===== config.mk =====
export PLATFORM = ihp-sg13g2
export DESIGN_NAME = tick_divider_bank
export DESIGN_NICKNAME = d
export VERILOG_FILES = /design/src/rtl/tick_divider_bank.sv
export SDC_FILE = /design/constraint.sdc
export NUM_CORES = 1
export LEC_CHECK = 0
export BUFFER_PORTS_ARGS = -buffer_cell sg13g2_buf_4
export CAP_MARGIN = 20
export CELL_PAD_IN_SITES_DETAIL_PLACEMENT = 1
export CELL_PAD_IN_SITES_GLOBAL_PLACEMENT = 2
export CORE_MARGIN = 20
export CORE_UTILIZATION = 46
export CTS_BUF_LIST = sg13g2_buf_16
export CTS_CLUSTER_DIAMETER = 200
export DETAILED_ROUTE_END_ITERATION = 6
export PLACE_DENSITY = 0.95
export REMOVE_ABC_BUFFERS = 1
export SLEW_MARGIN = 20
export SYNTH_ARGS = -nofsm -noshare
export SYNTH_HDL_FRONTEND = slang
export SYNTH_SLANG_ARGS = --single-unit

===== constraint.sdc =====
create_clock -name clk -period 4.4 [get_ports clk]
set_input_delay 0.88 -clock clk [delete_from_list [all_inputs] [get_ports clk]]
set_output_delay 0.88 -clock clk [all_outputs]
set_load 0.05 [all_outputs]

===== src/rtl/tick_divider_bank.sv =====
// -----------------------------------------------------------------------------
// tick_divider_bank
//   A bank of NCH independent programmable tick generators. Each channel divides
//   clk by a runtime-writable divisor. Every period it emits a one-cycle tick and
//   toggles a square wave. A new divisor is held in a shadow register and only
//   becomes active at a period boundary, so periods are never cut short.
//
// Ports
//   clk       in   system clock
//   clr_n     in   asynchronous active-low reset
//   sync_clr  in   synchronous restart of all channels (loads shadow divisors)
//   en        in   [NCH]  per-channel count enable
//   wr_en     in   divisor write strobe
//   wr_ch     in   [WCH]  channel index for the write (>= NCH is ignored)
//   wr_div    in   [CW]   new divisor value (0 behaves as 1)
//   tick      out  [NCH]  registered one-cycle pulse per period
//   sq        out  [NCH]  registered square wave, toggles on every tick
//   pending   out  [NCH]  shadow divisor written but not yet active
// -----------------------------------------------------------------------------

// -----------------------------------------------------------------------------
// tick_divider_lane
//   One channel of the bank. All outputs come straight from flops.
//
// Ports
//   i_clk, i_rst_n   clock, async active-low reset
//   i_sync_clr       restart: cnt/tick/sq cleared, shadow divisor made active
//   i_en             count enable
//   i_wr             write strobe already decoded for this lane
//   i_wr_div         divisor being written
//   o_tick           one-cycle pulse at each wrap
//   o_sq             toggles at each wrap
//   o_pending        shadow divisor waiting for the next wrap
// -----------------------------------------------------------------------------
module tick_divider_lane #(
   parameter int unsigned     CW      = 32,
   parameter logic [CW-1:0]   DEF_DIV = CW'(5)
) (
   input  logic          i_clk,
   input  logic          i_rst_n,
   input  logic          i_sync_clr,
   input  logic          i_en,
   input  logic          i_wr,
   input  logic [CW-1:0] i_wr_div,
   output logic          o_tick,
   output logic          o_sq,
   output logic          o_pending
);

   logic [CW-1:0] r_cnt;
   logic [CW-1:0] r_act;
   logic [CW-1:0] r_shd;
   logic          r_tick;
   logic          r_sq;
   logic          r_pend;

   logic [CW-1:0] w_lim;
   logic          w_wrap;

   // Terminal count is D-1 with D = max(active, 1); a zero divisor therefore
   // yields a limit of 0 and the lane ticks on every enabled edge.
   assign w_lim  = (r_act == '0) ? '0 : (r_act - CW'(1));
   // ">=" rather than "==": a count left above a freshly shrunk divisor still
   // wraps on the next enabled edge instead of running all the way round.
   assign w_wrap = i_en && (r_cnt >= w_lim);

   always_ff @(posedge i_clk or negedge i_rst_n) begin
      if (!i_rst_n) begin
         r_cnt  <= '0;
         r_act  <= DEF_DIV;
         r_shd  <= DEF_DIV;
         r_tick <= 1'b0;
         r_sq   <= 1'b0;
         r_pend <= 1'b0;
      end else if (i_sync_clr) begin
         // Restart: a same-cycle write wins over the stored shadow value.
         r_cnt  <= '0;
         r_tick <= 1'b0;
         r_sq   <= 1'b0;
         r_pend <= 1'b0;
         if (i_wr) begin
            r_act <= i_wr_div;
            r_shd <= i_wr_div;
         end else begin
            r_act <= r_shd;
         end
      end else if (i_wr && !i_en) begin
         // Idle lane: no period in flight, so the divisor can switch now.
         r_act  <= i_wr_div;
         r_shd  <= i_wr_div;
         r_cnt  <= '0;
         r_pend <= 1'b0;
         r_tick <= 1'b0;
      end else if (w_wrap) begin
         r_cnt  <= '0;
         r_tick <= 1'b1;
         r_sq   <= ~r_sq;
         r_pend <= 1'b0;
         if (i_wr) begin
            // Write landing on the boundary starts the new period directly.
            r_act <= i_wr_div;
            r_shd <= i_wr_div;
         end else if (r_pend) begin
            r_act <= r_shd;
         end
      end else if (i_en) begin
         r_cnt  <= r_cnt + CW'(1);
         r_tick <= 1'b0;
         if (i_wr) begin
            r_shd  <= i_wr_div;
            r_pend <= 1'b1;
         end
      end else begin
         r_tick <= 1'b0;
      end
   end

   assign o_tick    = r_tick;
   assign o_sq      = r_sq;
   assign o_pending = r_pend;

endmodule

module tick_divider_bank #(
   parameter int unsigned NCH     = 4,
   parameter int unsigned CW      = 32,
   parameter int unsigned DEF_DIV = 100_000_000,
   localparam int unsigned WCH    = (NCH > 1) ? $clog2(NCH) : 1
) (
   input  logic            clk,
   input  logic            clr_n,
   input  logic            sync_clr,
   input  logic [NCH-1:0]  en,
   input  logic            wr_en,
   input  logic [WCH-1:0]  wr_ch,
   input  logic [CW-1:0]   wr_div,
   output logic [NCH-1:0]  tick,
   output logic [NCH-1:0]  sq,
   output logic [NCH-1:0]  pending
);

   localparam logic [CW-1:0] W_DEF = CW'(DEF_DIV);

   logic [NCH-1:0] w_wr_sel;

   // One-hot write decode; an index >= NCH selects no lane, so it is dropped.
   always_comb begin
      w_wr_sel = '0;
      for (int i = 0; i < NCH; i++) begin
         w_wr_sel[i] = wr_en && (int'(wr_ch) == i);
      end
   end

   for (genvar g = 0; g < NCH; g++) begin : g_lane
      tick_divider_lane #(
         .CW      (CW),
         .DEF_DIV (W_DEF)
      ) u_lane (
         .i_clk      (clk),
         .i_rst_n    (clr_n),
         .i_sync_clr (sync_clr),
         .i_en       (en[g]),
         .i_wr       (w_wr_sel[g]),
         .i_wr_div   (wr_div),
         .o_tick     (tick[g]),
         .o_sq       (sq[g]),
         .o_pending  (pending[g])
      );
   end

endmodule


==> Flow_metrics.wiki, run 1 <==
{| class="wikitable"
! Metric !! Value
|-
| Clock share of power || a little under a third
|-
| IO buf count || 53
|-
| Net switching fraction of the power || ~22%
|-
| CP Capture Type || flop
|-
| Start-to-end type of the worst setup path || reg -> reg
|-
| Multi-input combinational cell area || around 23000 sq um
|-
| Period utilization || just under 90%
|-
| First-iteration detailed-routing DRC count || between 1000 and 1500
|-
| Max-fanout violation count || 0
|-
| Least-Margin Pin Slew || 0.730 ns
|-
| Via total after detailed routing || approximately 22000
|-
| Final hold slack || 0.297 ns
|-
| FF/Latch Area || ~19000 sq um
|-
| Worst min-delay path endpoint || g_lane[1].u_lane.r_shd[22]
|-
| Number of standard cells after synthesis || 3105
|-
| Critical R2R Capture || g_lane[3].u_lane.r_act[31]
|-
| Internal power || about 8300 uW
|-
| Global placer's final weighted congestion || roughly 0.49
|-
| Largest fanout on the critical path || 8
|-
| Sequential Power Share || between 50% and 60%
|-
| Depth of the most critical reg-to-reg path || 11
|-
| Die footprint || 132000 sq um
|-
| Clock tree buffer depth || 3
|-
| Metal3 WL post-DR || approximately 43000 microns
|-
| P per Cell Area || approximately 220 nW/um^2
|-
| Clock insertion delay at the later pin of the skew report || 0.29 ns
|-
| CORE AREA || ~100000 sq um
|-
| Fill cell count || about 7000
|-
| Final antenna-violating net count || 0
|-
| Standby leakage power || between 3 and 4 uW
|-
| DRC viols || 0
|-
| Critical Path Start Type || flop
|-
| Fraction of layout instances using a drive strength above 1 || under 10%
|-
| Inserted Diodes || 0
|-
| Internal reg-to-reg setup slack || slightly below 0.6 ns
|-
| Most used standard cell by instance count after synthesis || sg13g2_dfrbpq_1
|-
| X dimension of the die || around 360 microns
|-
| Detail Placement HPWL || between 70000 and 80000 microns
|-
| Max-slew headroom || a little under three quarters
|-
| Number of well taps || 0
|-
| Final layout net count || between 3000 and 4000
|-
| Number of clock sinks seen by CTS || ~400
|-
| Reg2Reg Launch Point || g_lane[3].u_lane.r_act[8]
|-
| Critical path required time || between 4 and 5 ns
|-
| Number of buffers created by CTS || 59
|-
| Setup TNS after final layout || 0 ns
|-
| Maximum frequency from static timing analysis || 0.262 GHz
|-
| Wire length of the first global-routing pass || ~160000 microns
|-
| Setup Fix Bufs, Post-CTS || 0
|-
| Synth Flop Type || sg13g2_dfrbpq_1
|-
| Number of detailed-routing iterations run before antenna repair || 5
|-
| Cell area after synthesis || 48100 sq um
|-
| Total of max-cap violations || 0
|-
| Sequential-to-total area share from yosys stat || between 40 and 50%
|-
| Run status || finished clean
|-
| Highest layer used for signal routing || Metal5
|-
| Remaining Overflow, GRT || 0
|-
| Count of H-tree levels built during CTS || 3
|-
| Final worst-path setup slack || approximately 0.58 ns
|-
| All-layer global routing usage || about a tenth
|-
| Crit path time final || approximately 3.8 ns
|-
| CTS Root Buffer Type || sg13g2_buf_16
|-
| Number of endpoints failing setup at the final stage || 0
|-
| Maximum number of pins on one net before global-route repair || 9
|-
| Portion of total power attributed to combinational logic || 13.9%
|-
| Clock Skew || 0.00903 ns
|-
| Routed length per placed instance || 34.8 microns
|-
| Via count of the first global-routing pass || around 22000
|-
| Register bit count reported by yosys || 396
|-
| Routed vias/inst || roughly 7.4
|-
| Top area cells in the synthesized netlist || sg13g2_dfrbpq_1, sg13g2_mux2_1, sg13g2_nor2_1
|-
| Initial Util || between 40% and 50%
|-
| Post-CTS sizing || 0
|-
| Count of cell types in the netlist || between 40 and 50
|-
| Warnings, synthesis || 1
|-
| WL Metal2 || ~56000 microns
|-
| Cells on Worst Hold Path || 2
|-
| Top-area cell type share of the netlist area || between 40% and 50%
|-
| Cell type with the highest aggregate area in the netlist || sg13g2_dfrbpq_1
|-
| Final Hold Vio Count || 0
|-
| Top cells by instance count after synthesis || sg13g2_dfrbpq_1, sg13g2_nor2_1, sg13g2_buf_1, sg13g2_o21ai_1, sg13g2_mux2_1
|-
| Clock tree from TritonCTS || done
|-
| Number of buffers inserted for hold repair after clock tree synthesis || 0
|-
| RSZ-0062 raised after global routing || false
|-
| Ports || 54
|-
| Kind of path behind the tightest hold check || reg -> reg
|-
| Area growth from synthesis to final layout || 0.434%
|-
| Standard-cell rows || 84
|-
| Die height || about 360 microns
|-
| Sum of Metal4 wire segment lengths after detailed routing || about 4900 microns
|-
| Worst setup slack before clock tree synthesis || 0.669 ns
|-
| Critical Path AT || roughly 4.0 ns
|-
| Mean instance size in the synthesized netlist || 15.5 sq um
|-
| Clock transition at path regs || roughly 0.02 ns
|-
| Post-layout total power || 10600 uW
|-
| Largest vdd supply drop || 3.24 mV
|-
| Number of slew-limit violations in the final report || 0
|-
| Antenna violations before repair || 0
|-
| Total net switching power || between 2000 and 2500 uW
|-
| Total Routed Length || ~100000 microns
|-
| Hold Path Origin || g_lane[1].u_lane.r_shd[22]
|}
critical path: stages, from the launching register on:
cell and delay, ns:
sg13g2_dfrbpq_1 0.23, sg13g2_nor2b_1 0.22, sg13g2_nand3_1 0.41, sg13g2_nor3_1 0.53, sg13g2_a221oi_1 0.19, sg13g2_or4_1 0.27
sg13g2_or4_2 0.24, sg13g2_nand4_1 0.08, sg13g2_nand3_1 0.42, sg13g2_o21ai_1 0.57, sg13g2_buf_1 0.31, sg13g2_mux2_2 0.23
power by group through the flow:
stage | Sequential [uW] | Clock, uW | Combinational, uW
2_1_floorplan | 5780 | 0 | 986
5_1_grt | 5910 | 3400 | 1620
6_report | 5860 | 3260 | 1480
3_5_place_dp | 5880 | 0 | 1420
3_3_place_gp | 5840 | 0 | 1350
4_1_cts | 5860 | 3260 | 1460
metrics by stage:
stage | util (%) | instances | cell area (sq um)
floorplan | - | 2648 | 43000
global placement | 44.2 | 2907 | 45300
detailed placement | 44.2 | 2907 | 45300
CTS | 47.1 | 2973 | 48300
global route | 47.1 | 2973 | 48300
finish | 47.1 | 2973 | 48300
flip-flops by register name, indices dropped and copies added, names as in the netlist:
| register | flops |
|---|---|
| g_lane.u_lane.o_pending | 4 |
| g_lane.u_lane.o_sq | 4 |
| g_lane.u_lane.o_tick | 4 |
| g_lane.u_lane.r_act | 128 |
| g_lane.u_lane.r_cnt | 128 |
| g_lane.u_lane.r_shd | 128 |
final cells by class:
type                    count  area share, %
repair buffers            259           4.70
multi-input cells        2104           47.3
flip-flops and latches    396           40.2
inverters                 148           1.68
clock inverters             1         0.0225
clock buffers              65           6.11
cell usage in the layout (no fill, tap or decap), types with 53 or more instances in the layout:
| cell | n |
|---|---|
| sg13g2_xnor2_1 | 110 |
| sg13g2_nor2_1 | 296 |
| sg13g2_inv_1 | 145 |
| sg13g2_mux2_1 | 191 |
| sg13g2_nand3_1 | 108 |
| sg13g2_nor3_1 | 84 |
| sg13g2_a22oi_1 | 63 |
| sg13g2_buf_1 | 203 |
| sg13g2_a221oi_1 | 57 |
| sg13g2_nand4_1 | 105 |
| sg13g2_nor4_1 | 68 |
| sg13g2_dfrbpq_1 | 396 |
| sg13g2_nand2b_1 | 61 |
| sg13g2_nand2_1 | 181 |
| sg13g2_o21ai_1 | 219 |
| sg13g2_buf_16 | 65 |
| sg13g2_a21oi_1 | 139 |
| sg13g2_buf_4 | 53 |
how the worst max path moves through the flow:
stage,depth (start not counted),start,end
2_1_floorplan,3,wr_ch[1],g_lane[1].u_lane.r_act[0]
3_3_place_gp,12,g_lane[3].u_lane.r_act[20],g_lane[3].u_lane.r_act[31]
3_5_place_dp,12,g_lane[3].u_lane.r_act[20],g_lane[3].u_lane.r_act[31]
4_1_cts,12,g_lane[3].u_lane.r_act[20],g_lane[3].u_lane.r_act[31]
5_1_grt,12,g_lane[3].u_lane.r_act[20],g_lane[3].u_lane.r_act[31]
6_report,11,g_lane[3].u_lane.r_act[8],g_lane[3].u_lane.r_act[31]
cells by family after synthesis:
logic type	share of synthesized area (%)
mux	7.96
xor+xnor	4.62
compound gates	10.9
buf+inv	12.1
flops	40.4
simple gates	24.1
routing by layer:
layer   GRT usage, %  vias up
Metal1             -    10600
Metal2          25.8    10600
Metal3          14.6      646
Metal4         0.755        8
Metal5             0        -
Note: power is estimated with default switching activity, not from simulation.
==> run 2, diff against run 1 <==
--- a/config.mk
+++ b/config.mk
@@ -9,7 +9,6 @@
 export CAP_MARGIN = 20
 export CELL_PAD_IN_SITES_DETAIL_PLACEMENT = 1
 export CELL_PAD_IN_SITES_GLOBAL_PLACEMENT = 2
-export CORE_MARGIN = 20
 export CORE_UTILIZATION = 46
 export CTS_BUF_LIST = sg13g2_buf_16
 export CTS_CLUSTER_DIAMETER = 200
==> Flow_metrics.wiki, run 2 (same netlist as run 1, synthesis figures left out) <==
{| class="wikitable"
! Metric !! Value
|-
| Kind of path behind the tightest hold check || reg -> reg
|-
| P per Cell Area || 219 nW/um^2 (about the same)
|-
| Global placer's final weighted congestion || 0.480 (-2.2%)
|-
| CP Capture Type || flop
|-
| Cell type of the slowest stage on the worst timing path || sg13g2_nor4_1
|-
| Max-slew headroom || 69.5% (-1.4 points)
|-
| Routed length per placed instance || 34.7 microns (-0.26%)
|-
| Number of buffers created by CTS || 59 (unchanged)
|-
| Metal3 WL post-DR || 44300 microns (+3.2%)
|-
| Standard-cell rows || 85 (+1.2%)
|-
| Final antenna-violating net count || 0 (unchanged)
|-
| Most frequent cells in the layout || sg13g2_dfrbpq_1, sg13g2_nor2_1, sg13g2_o21ai_1, sg13g2_buf_1, sg13g2_mux2_1
|-
| Highest layer used for signal routing || Metal4
|-
| Least-Margin Pin Slew || 0.766 ns (+0.0351 ns)
|-
| Number of endpoints failing setup at the final stage || 0 (unchanged)
|-
| Sum of Metal4 wire segment lengths after detailed routing || 4120 microns (-15%)
|-
| Clock tree from TritonCTS || done
|-
| Clock Skew || 0.00976 ns (+0.000730 ns)
|-
| Max-fanout violation count || 0 (unchanged)
|-
| X dimension of the die || 358 microns (-1.4%)
|-
| RSZ-0062 raised after global routing || false
|-
| Total of max-cap violations || 0 (unchanged)
|-
| Setup Fix Bufs, Post-CTS || 0 (unchanged)
|-
| Initial Util || 46.4% (-0.48 points)
|-
| Run status || finished clean
|-
| Via total after detailed routing || 21700 (-0.87%)
|-
| CORE AREA || 104000 sq um (+1.0%)
|-
| FF/Latch Area || 19400 sq um (unchanged)
|-
| Final worst-path setup slack || 0.712 ns (+0.136 ns)
|-
| Fraction of layout instances using a drive strength above 1 || 6.56% (about the same)
|-
| Routed vias/inst || 7.31 (-0.90%)
|-
| Wire length of the first global-routing pass || 159000 microns (-0.17%)
|-
| Multi-input combinational cell area || 22800 sq um (unchanged)
|-
| Inserted Diodes || 0 (unchanged)
|-
| Antenna violations before repair || 1 (+1)
|-
| Post-CTS sizing || 0 (unchanged)
|-
| Via count of the first global-routing pass || 22200 (+0.50%)
|-
| Clock tree buffer depth || 3 (unchanged)
|-
| Critical Path AT || 3.85 ns (-0.14 ns)
|-
| CTS Root Buffer Type || sg13g2_buf_16
|-
| Clock transition at path regs || 0.02 ns (about the same)
|-
| Final hold slack || 0.296 ns (-0.00124 ns)
|-
| Area growth from synthesis to final layout || 0.449% (about the same)
|-
| Maximum number of pins on one net before global-route repair || 9 (unchanged)
|-
| DRC viols || 0 (unchanged)
|-
| Maximum frequency from static timing analysis || 0.271 GHz (+3.7%)
|-
| WL Metal2 || 54800 microns (-1.4%)
|-
| Cells along the critical path || nand4_1 -> or4_1 -> nor4_1 -> or4_2 -> a21oi_1 -> or4_1 -> nor4_2 -> nand4_1 -> nand3_1 -> o21ai_1 -> buf_2 -> buf_1 -> mux2_2
|-
| Number of buffers inserted for hold repair after clock tree synthesis || 0 (unchanged)
|-
| Ports || 54 (unchanged)
|-
| Critical Path Start Type || flop
|-
| Period utilization || 83.8% (-3.1 points)
|-
| Die height || 358 microns (-1.4%)
|-
| Largest fanout on the critical path || 8 (unchanged)
|-
| Number of clock sinks seen by CTS || 396 (unchanged)
|-
| Fill cell count || 6986 (+0.82%)
|-
| Number of slew-limit violations in the final report || 0 (unchanged)
|-
| First-iteration detailed-routing DRC count || 1533 (+18%)
|-
| Top Registers || g_lane.u_lane.r_act (128), g_lane.u_lane.r_cnt (128), g_lane.u_lane.r_shd (128)
|-
| Worst setup slack before clock tree synthesis || 0.846 ns (+0.177 ns)
|-
| Most frequent standard cell in the layout excluding fill and tap cells || sg13g2_dfrbpq_1
|-
| Final layout net count || 3011 (+0.033%)
|-
| All-layer global routing usage || 10.3% (+0.31 points)
|-
| Number of detailed-routing iterations run before antenna repair || 5 (unchanged)
|-
| Detail Placement HPWL || 78100 microns (about the same)
|-
| Count of H-tree levels built during CTS || 3 (unchanged)
|-
| Critical path required time || 4.56 ns (about the same)
|-
| Die footprint || 128000 sq um (-2.7%)
|-
| Start-to-end type of the worst setup path || reg -> reg
|-
| Category of cells accounting for the largest share of critical-path delay || simple AND/OR/NAND/NOR gates
|-
| Crit path time final || 3.69 ns (-0.136 ns)
|-
| Final Hold Vio Count || 0 (unchanged)
|-
| CP peak stage delay || 0.61 ns (+0.04 ns)
|-
| Critical path buffers and inverters || 2 (+1)
|-
| Total Routed Length || 103000 microns (-0.22%)
|-
| Largest vdd supply drop || 4.79 mV (+48%)
|-
| Standby leakage power || 3.43 uW (+2.3%)
|-
| Remaining Overflow, GRT || 0 (unchanged)
|-
| IO buf count || 53 (unchanged)
|-
| Setup TNS after final layout || 0 ns (unchanged)
|-
| Clock insertion delay at the later pin of the skew report || 0.29 ns (about the same)
|-
| Number of well taps || 0 (unchanged)
|}
[run 2: cell count changes in the layout (fill, tap and decap cells not counted), sizes merged]
cell / change
buf: +1
[run 2: layer usage]
metal	vias to the layer above	global-route usage, %
Metal1	10600	-
Metal2	10600	25.9
Metal3	539	15.7
Metal4	0	0.566
Metal5	-	0
[run 2: cell type report]
| cell class | instances | share of cell area [%] |
|---|---|---|
| Timing Repair Buffer | 260 | 4.72 |
| Multi-Input combinational cell | 2104 | 47.3 |
| Clock buffer | 65 | 6.11 |
| Clock inverter | 1 | 0.0225 |
| Inverter | 148 | 1.68 |
| Sequential cell | 396 | 40.2 |
[run 2: tightest hold or removal path: cells and delay by family, from the launching register on]
kind / cells / cell delay [ns]
AND/OR/NAND/NOR: 1 / 0.03
AO/OA/AOI/OAI: 1 / 0.06
flip-flops: 1 / 0.16
[run 2: power breakdown]
part	total [uW]	internal (uW)	switching, uW
clock	3260	2150	1110
combinational	1470	628	846
sequential	5870	5490	379
total	10600	8260	2330
[run 2: path summary, 6_finish.rpt]
| check | startpoint | endpoint | slack, ns | depth (start not counted) |
|---|---|---|---|---|
| max | g_lane[3].u_lane.r_act[22] | g_lane[3].u_lane.r_act[31] | 0.71 | 13 |
| min | g_lane[1].u_lane.r_shd[18] | g_lane[1].u_lane.r_shd[18] | 0.30 | 2 |
| max reg2reg | g_lane[3].u_lane.r_act[22] | g_lane[3].u_lane.r_act[31] | 0.71 | 13 |
| min reg2reg | g_lane[1].u_lane.r_shd[18] | g_lane[1].u_lane.r_shd[18] | 0.30 | 2 |
| max in group asynchronous | clr_n | g_lane[3].u_lane.r_act[21] | 2.40 | 6 |
| min in group asynchronous | clr_n | g_lane[1].u_lane.r_cnt[30] | 0.84 | 1 |
[run 2: stage by stage]
stage | instances | util, % | instance area [sq um] | power (uW)
after floorplan | 2648 | - | 43000 | 6770
after global placement | 2908 | 43.7 | 45300 | 7200
after detailed placement | 2908 | 43.7 | 45300 | 7310
after CTS | 2974 | 46.6 | 48300 | 10600
after global routing | 2974 | 46.6 | 48300 | 10900
final | 2974 | 46.6 | 48300 | 10600
==> run 3, diff against run 2 <==
--- a/config.mk
+++ b/config.mk
@@ -5,15 +5,16 @@
 export SDC_FILE = /design/constraint.sdc
 export NUM_CORES = 1
 export LEC_CHECK = 0
+export ABC_AREA = 1
 export BUFFER_PORTS_ARGS = -buffer_cell sg13g2_buf_4
 export CAP_MARGIN = 20
 export CELL_PAD_IN_SITES_DETAIL_PLACEMENT = 1
 export CELL_PAD_IN_SITES_GLOBAL_PLACEMENT = 2
-export CORE_UTILIZATION = 46
+export CORE_UTILIZATION = 37
 export CTS_BUF_LIST = sg13g2_buf_16
 export CTS_CLUSTER_DIAMETER = 200
 export DETAILED_ROUTE_END_ITERATION = 6
-export PLACE_DENSITY = 0.95
+export PLACE_DENSITY = 0.86
 export REMOVE_ABC_BUFFERS = 1
 export SLEW_MARGIN = 20
 export SYNTH_ARGS = -nofsm -noshare
==> constraint.sdc (replaced) <==
create_clock -name clk -period 3 [get_ports clk]
set_input_delay 0.6 -clock clk [delete_from_list [all_inputs] [get_ports clk]]
set_output_delay 0.6 -clock clk [all_outputs]
set_load 0.05 [all_outputs]
==> Flow_metrics.wiki, run 3 <==
{| class="wikitable"
! Metric !! Value
|-
| Most frequent cells in the layout || sg13g2_nand2_1, sg13g2_buf_1, sg13g2_dfrbpq_1, sg13g2_nor2_1, sg13g2_inv_1
|-
| Metal3 WL post-DR || 38500 microns (-13%)
|-
| Count of H-tree levels built during CTS || 3 (unchanged)
|-
| RSZ-0062 raised after global routing || true
|-
| Number of standard cells after synthesis || 2779 (-10%)
|-
| Critical Path AT || 3.28 ns (-0.57 ns)
|-
| Top-area cell type share of the netlist area || 48.8% (+8.4 points)
|-
| Synth Flop Type || sg13g2_dfrbpq_1
|-
| Routed vias/inst || 5.99 (-18%)
|-
| Final Hold Vio Count || 0 (unchanged)
|-
| Inserted Diodes || 0 (unchanged)
|-
| Global routing Metal2 resource utilization || 21.0% (-4.9 points)
|-
| Critical path required time || 3.17 ns (-1.39 ns)
|-
| Standby leakage power || 3.59 uW (+4.5%)
|-
| Final core utilization || 46.2% (-0.41 points)
|-
| Least-Margin Pin Slew || 0.379 ns (-0.386 ns)
|-
| CP peak stage delay || 0.19 ns (-0.42 ns)
|-
| Sequential Power Share || 54.7% (-0.7 points)
|-
| All-layer global routing usage || 8.46% (-1.8 points)
|-
| Max-fanout violation count || 0 (unchanged)
|-
| Most common cell on crit path || sg13g2_nand3_1
|-
| X dimension of the die || 363 microns (+1.3%)
|-
| Net switching fraction of the power || 20.9% (-1.1 points)
|-
| Non-Filler Cell Area, Final || 49100 sq um (+1.8%)
|-
| Critical Path Start Type || flop
|-
| P per Cell Area || 310 nW/um^2 (+41%)
|-
| Total Routed Length || 91200 microns (-12%)
|-
| CP Capture Type || flop
|-
| Area growth from synthesis to final layout || 23.7%
|-
| Crit path time final || 3.12 ns (-0.571 ns)
|-
| Post-layout total power || 15300 uW (+44%)
|-
| Wire length of the first global-routing pass || 135000 microns (-15%)
|-
| Number of well taps || 0 (unchanged)
|-
| Clock Skew || 0.00763 ns (-0.00213 ns)
|-
| Clock transition at path regs || 0.03 ns (about the same)
|-
| Number of buffers created by CTS || 59 (unchanged)
|-
| Standard-cell rows || 86 (+1.2%)
|-
| Kind of path behind the tightest hold check || reg -> reg
|-
| Most frequent standard cell in the layout excluding fill and tap cells || sg13g2_nand2_1
|-
| WL Metal2 || 51200 microns (-6.6%)
|-
| Die height || 363 microns (+1.3%)
|-
| Cell area reported after detailed placement || 41300 sq um (-9.0%)
|-
| Count of cell types in the netlist || 33 (-25%)
|-
| Cell area after synthesis || 39700 sq um (-17%)
|-
| Clock insertion delay at the later pin of the skew report || 0.29 ns (about the same)
|-
| Largest fanout on the critical path || 7 (-1)
|-
| Global placer's final weighted congestion || 0.468 (-2.5%)
|-
| Largest vdd supply drop || 6.87 mV (+44%)
|-
| Start-to-end type of the worst setup path || reg -> reg
|-
| Total of max-cap violations || 0 (unchanged)
|-
| Via total after detailed routing || 19300 (-11%)
|-
| Number of slew-limit violations in the final report || 0 (unchanged)
|-
| Remaining Overflow, GRT || 0 (unchanged)
|-
| Sum of Metal4 wire segment lengths after detailed routing || 1430 microns (-65%)
|-
| Max-slew headroom || 84.9% (+15 points)
|-
| Most utilized layer in the global route result || Metal2
|-
| Metal3 Usage GRT || 13.5% (-2.2 points)
|-
| Maximum frequency from static timing analysis || 0.321 GHz (+18%)
|-
| Top cells by instance count after synthesis || sg13g2_nand2_1, sg13g2_dfrbpq_1, sg13g2_nor2_1, sg13g2_inv_1, sg13g2_nand3_1
|-
| Number of clock sinks seen by CTS || 396 (unchanged)
|-
| Run status || finished with violations
|-
| Number of detailed-routing iterations run before antenna repair || 5 (unchanged)
|-
| Clock share of power || 31.4% (+0.7 points)
|-
| Period utilization || 104% (+20 points)
|-
| Internal power || 12100 uW (+46%)
|-
| Via count of the first global-routing pass || 20100 (-9.5%)
|-
| Mean instance size in the synthesized netlist || 14.3 sq um (-7.6%)
|-
| Most used standard cell by instance count after synthesis || sg13g2_nand2_1
|-
| Metal4 track demand over resource in global routing || 0.0416% (-0.52 points)
|-
| Die footprint || 132000 sq um (+2.5%)
|-
| Detail Placement HPWL || 66700 microns (-15%)
|-
| Top area cells in the synthesized netlist || sg13g2_dfrbpq_1, sg13g2_nand2_1, sg13g2_nand3_1
|-
| DRC viols || 0 (unchanged)
|-
| Initial Util || 37.4% (-9.0 points)
|-
| CTS Root Buffer Type || sg13g2_buf_16
|-
| Final layout net count || 3250 (+7.9%)
|-
| Setup TNS after final layout || -3.34 ns (-3.34 ns)
|-
| Routed length per placed instance || 28.4 microns (-18%)
|-
| Final worst-path setup slack || -0.117 ns (-0.829 ns)
|-
| Fraction of layout instances using a drive strength above 1 || 22.5% (+16 points)
|-
| Warnings, synthesis || 1 (unchanged)
|-
| IO buf count || 53 (unchanged)
|-
| Cell type of the slowest stage on the worst timing path || sg13g2_dfrbpq_2
|-
| Register bit count reported by yosys || 396 (unchanged)
|-
| Cell type with the highest aggregate area in the netlist || sg13g2_dfrbpq_1
|-
| Violations in the final reports || setup timing
|-
| Portion of total power attributed to combinational logic || 13.8% (about the same)
|-
| Ports || 54 (unchanged)
|-
| CORE AREA || 106000 sq um (+2.7%)
|-
| Number of endpoints failing setup at the final stage || 82 (+82)
|-
| Clock tree from TritonCTS || done
|-
| Sequential-to-total area share from yosys stat || 48.8% (+8.4 points)
|-
| Antenna violations before repair || 0 (-1)
|-
| Maximum number of pins on one net before global-route repair || 9 (unchanged)
|-
| First-iteration detailed-routing DRC count || 815 (-47%)
|-
| Clock tree buffer depth || 3 (unchanged)
|-
| DP Cell Count || 2995 (+3.0%)
|-
| Final antenna-violating net count || 0 (unchanged)
|-
| Total net switching power || 3190 uW (+37%)
|-
| Final std cells w/o fill || 3213 (+8.0%)
|-
| Top Registers || g_lane.u_lane.r_act (128), g_lane.u_lane.r_cnt (128), g_lane.u_lane.r_shd (128)
|-
| Number of buffers inserted for hold repair after clock tree synthesis || 0 (unchanged)
|}
## run 3: cell count changes after synthesis, moves of 86 or more
| cell | delta |
|---|---|
| sg13g2_nand2_1 | +454 |
| sg13g2_mux2_1 | -191 |
| sg13g2_buf_1 | -157 |
| sg13g2_nand3_1 | +137 |
| sg13g2_inv_1 | +127 |
| sg13g2_nand4_1 | -86 |
## run 3: through the flow
stage               hold slack [ns]  worst slack, ns
global route                  0.297           -0.386
finish                        0.284           -0.117
detailed placement            0.281           -0.326
global placement              0.275           -0.301
floorplan                     0.266            -1.78
CTS                           0.288          -0.0587
## run 3: area by class of cell
| cell class | instances | area [sq um] |
|---|---|---|
| timing repair buffer | 566 | 6980 |
| inverter | 278 | 1550 |
| multi-input combinational | 1907 | 18200 |
| sequential | 396 | 19400 |
| fill | 7337 | 57300 |
| clock buffer | 65 | 2950 |
| clock inverter | 1 | 10.9 |
## run 3: worst paths after layout
| path | from | to | slack [ns] | depth (start not counted) |
|---|---|---|---|---|
| worst max-delay path | g_lane[1].u_lane.r_act[0] | g_lane[1].u_lane.r_act[16] | -0.12 | 29 |
| worst max register to register | g_lane[1].u_lane.r_act[0] | g_lane[1].u_lane.r_act[16] | -0.12 | 29 |
| worst min register to register | g_lane[1].u_lane.r_act[2] | g_lane[1].u_lane.r_act[2] | 0.28 | 2 |
| worst min-delay path | g_lane[1].u_lane.r_act[2] | g_lane[1].u_lane.r_act[2] | 0.28 | 2 |
| min in group asynchronous | clr_n | g_lane[2].u_lane.o_sq | 0.53 | 1 |
| max in group asynchronous | clr_n | g_lane[3].u_lane.r_act[21] | 1.56 | 5 |
## run 3: critical path, delay by kind of cell, from the launching register on
kind / cells / cell delay [ns]
flops: 1 / 0.19
simple gates: 19 / 1.81
compound gates: 2 / 0.21
buf+inv: 8 / 0.77
## run 3: cell families after synthesis
logic type,after synthesis,synth area share [%]
flops,396,48.8
buf+inv,476,9.64
xor+xnor,80,2.92
simple gates,1554,32.2
compound gates,273,6.45
## run 3: power by group through the flow
stage | combinational [uW] | clock (uW) | sequential [uW]
final | 2110 | 4800 | 8350
after global routing | 2340 | 5020 | 8400
after CTS | 1790 | 4820 | 8310
after detailed placement | 1700 | 0 | 8350
after global placement | 1610 | 0 | 8330
after floorplan | 1080 | 0 | 8250
## run 3: layer usage
| metal | vias up | share of wire (%) |
|---|---|---|
| Metal5 | - | 0 |
| Metal4 | 0 | 1.6 |
| Metal3 | 237 | 42 |
| Metal2 | 8979 | 56 |
| Metal1 | 10000 | - |
## run 3: timing repair
action | in CTS | in global routing
endpoints found under the setup margin | 221 | 267
setup buffers | 55 | 112
pin swaps | 40 | 132
gates resized for setup | 104 | 484
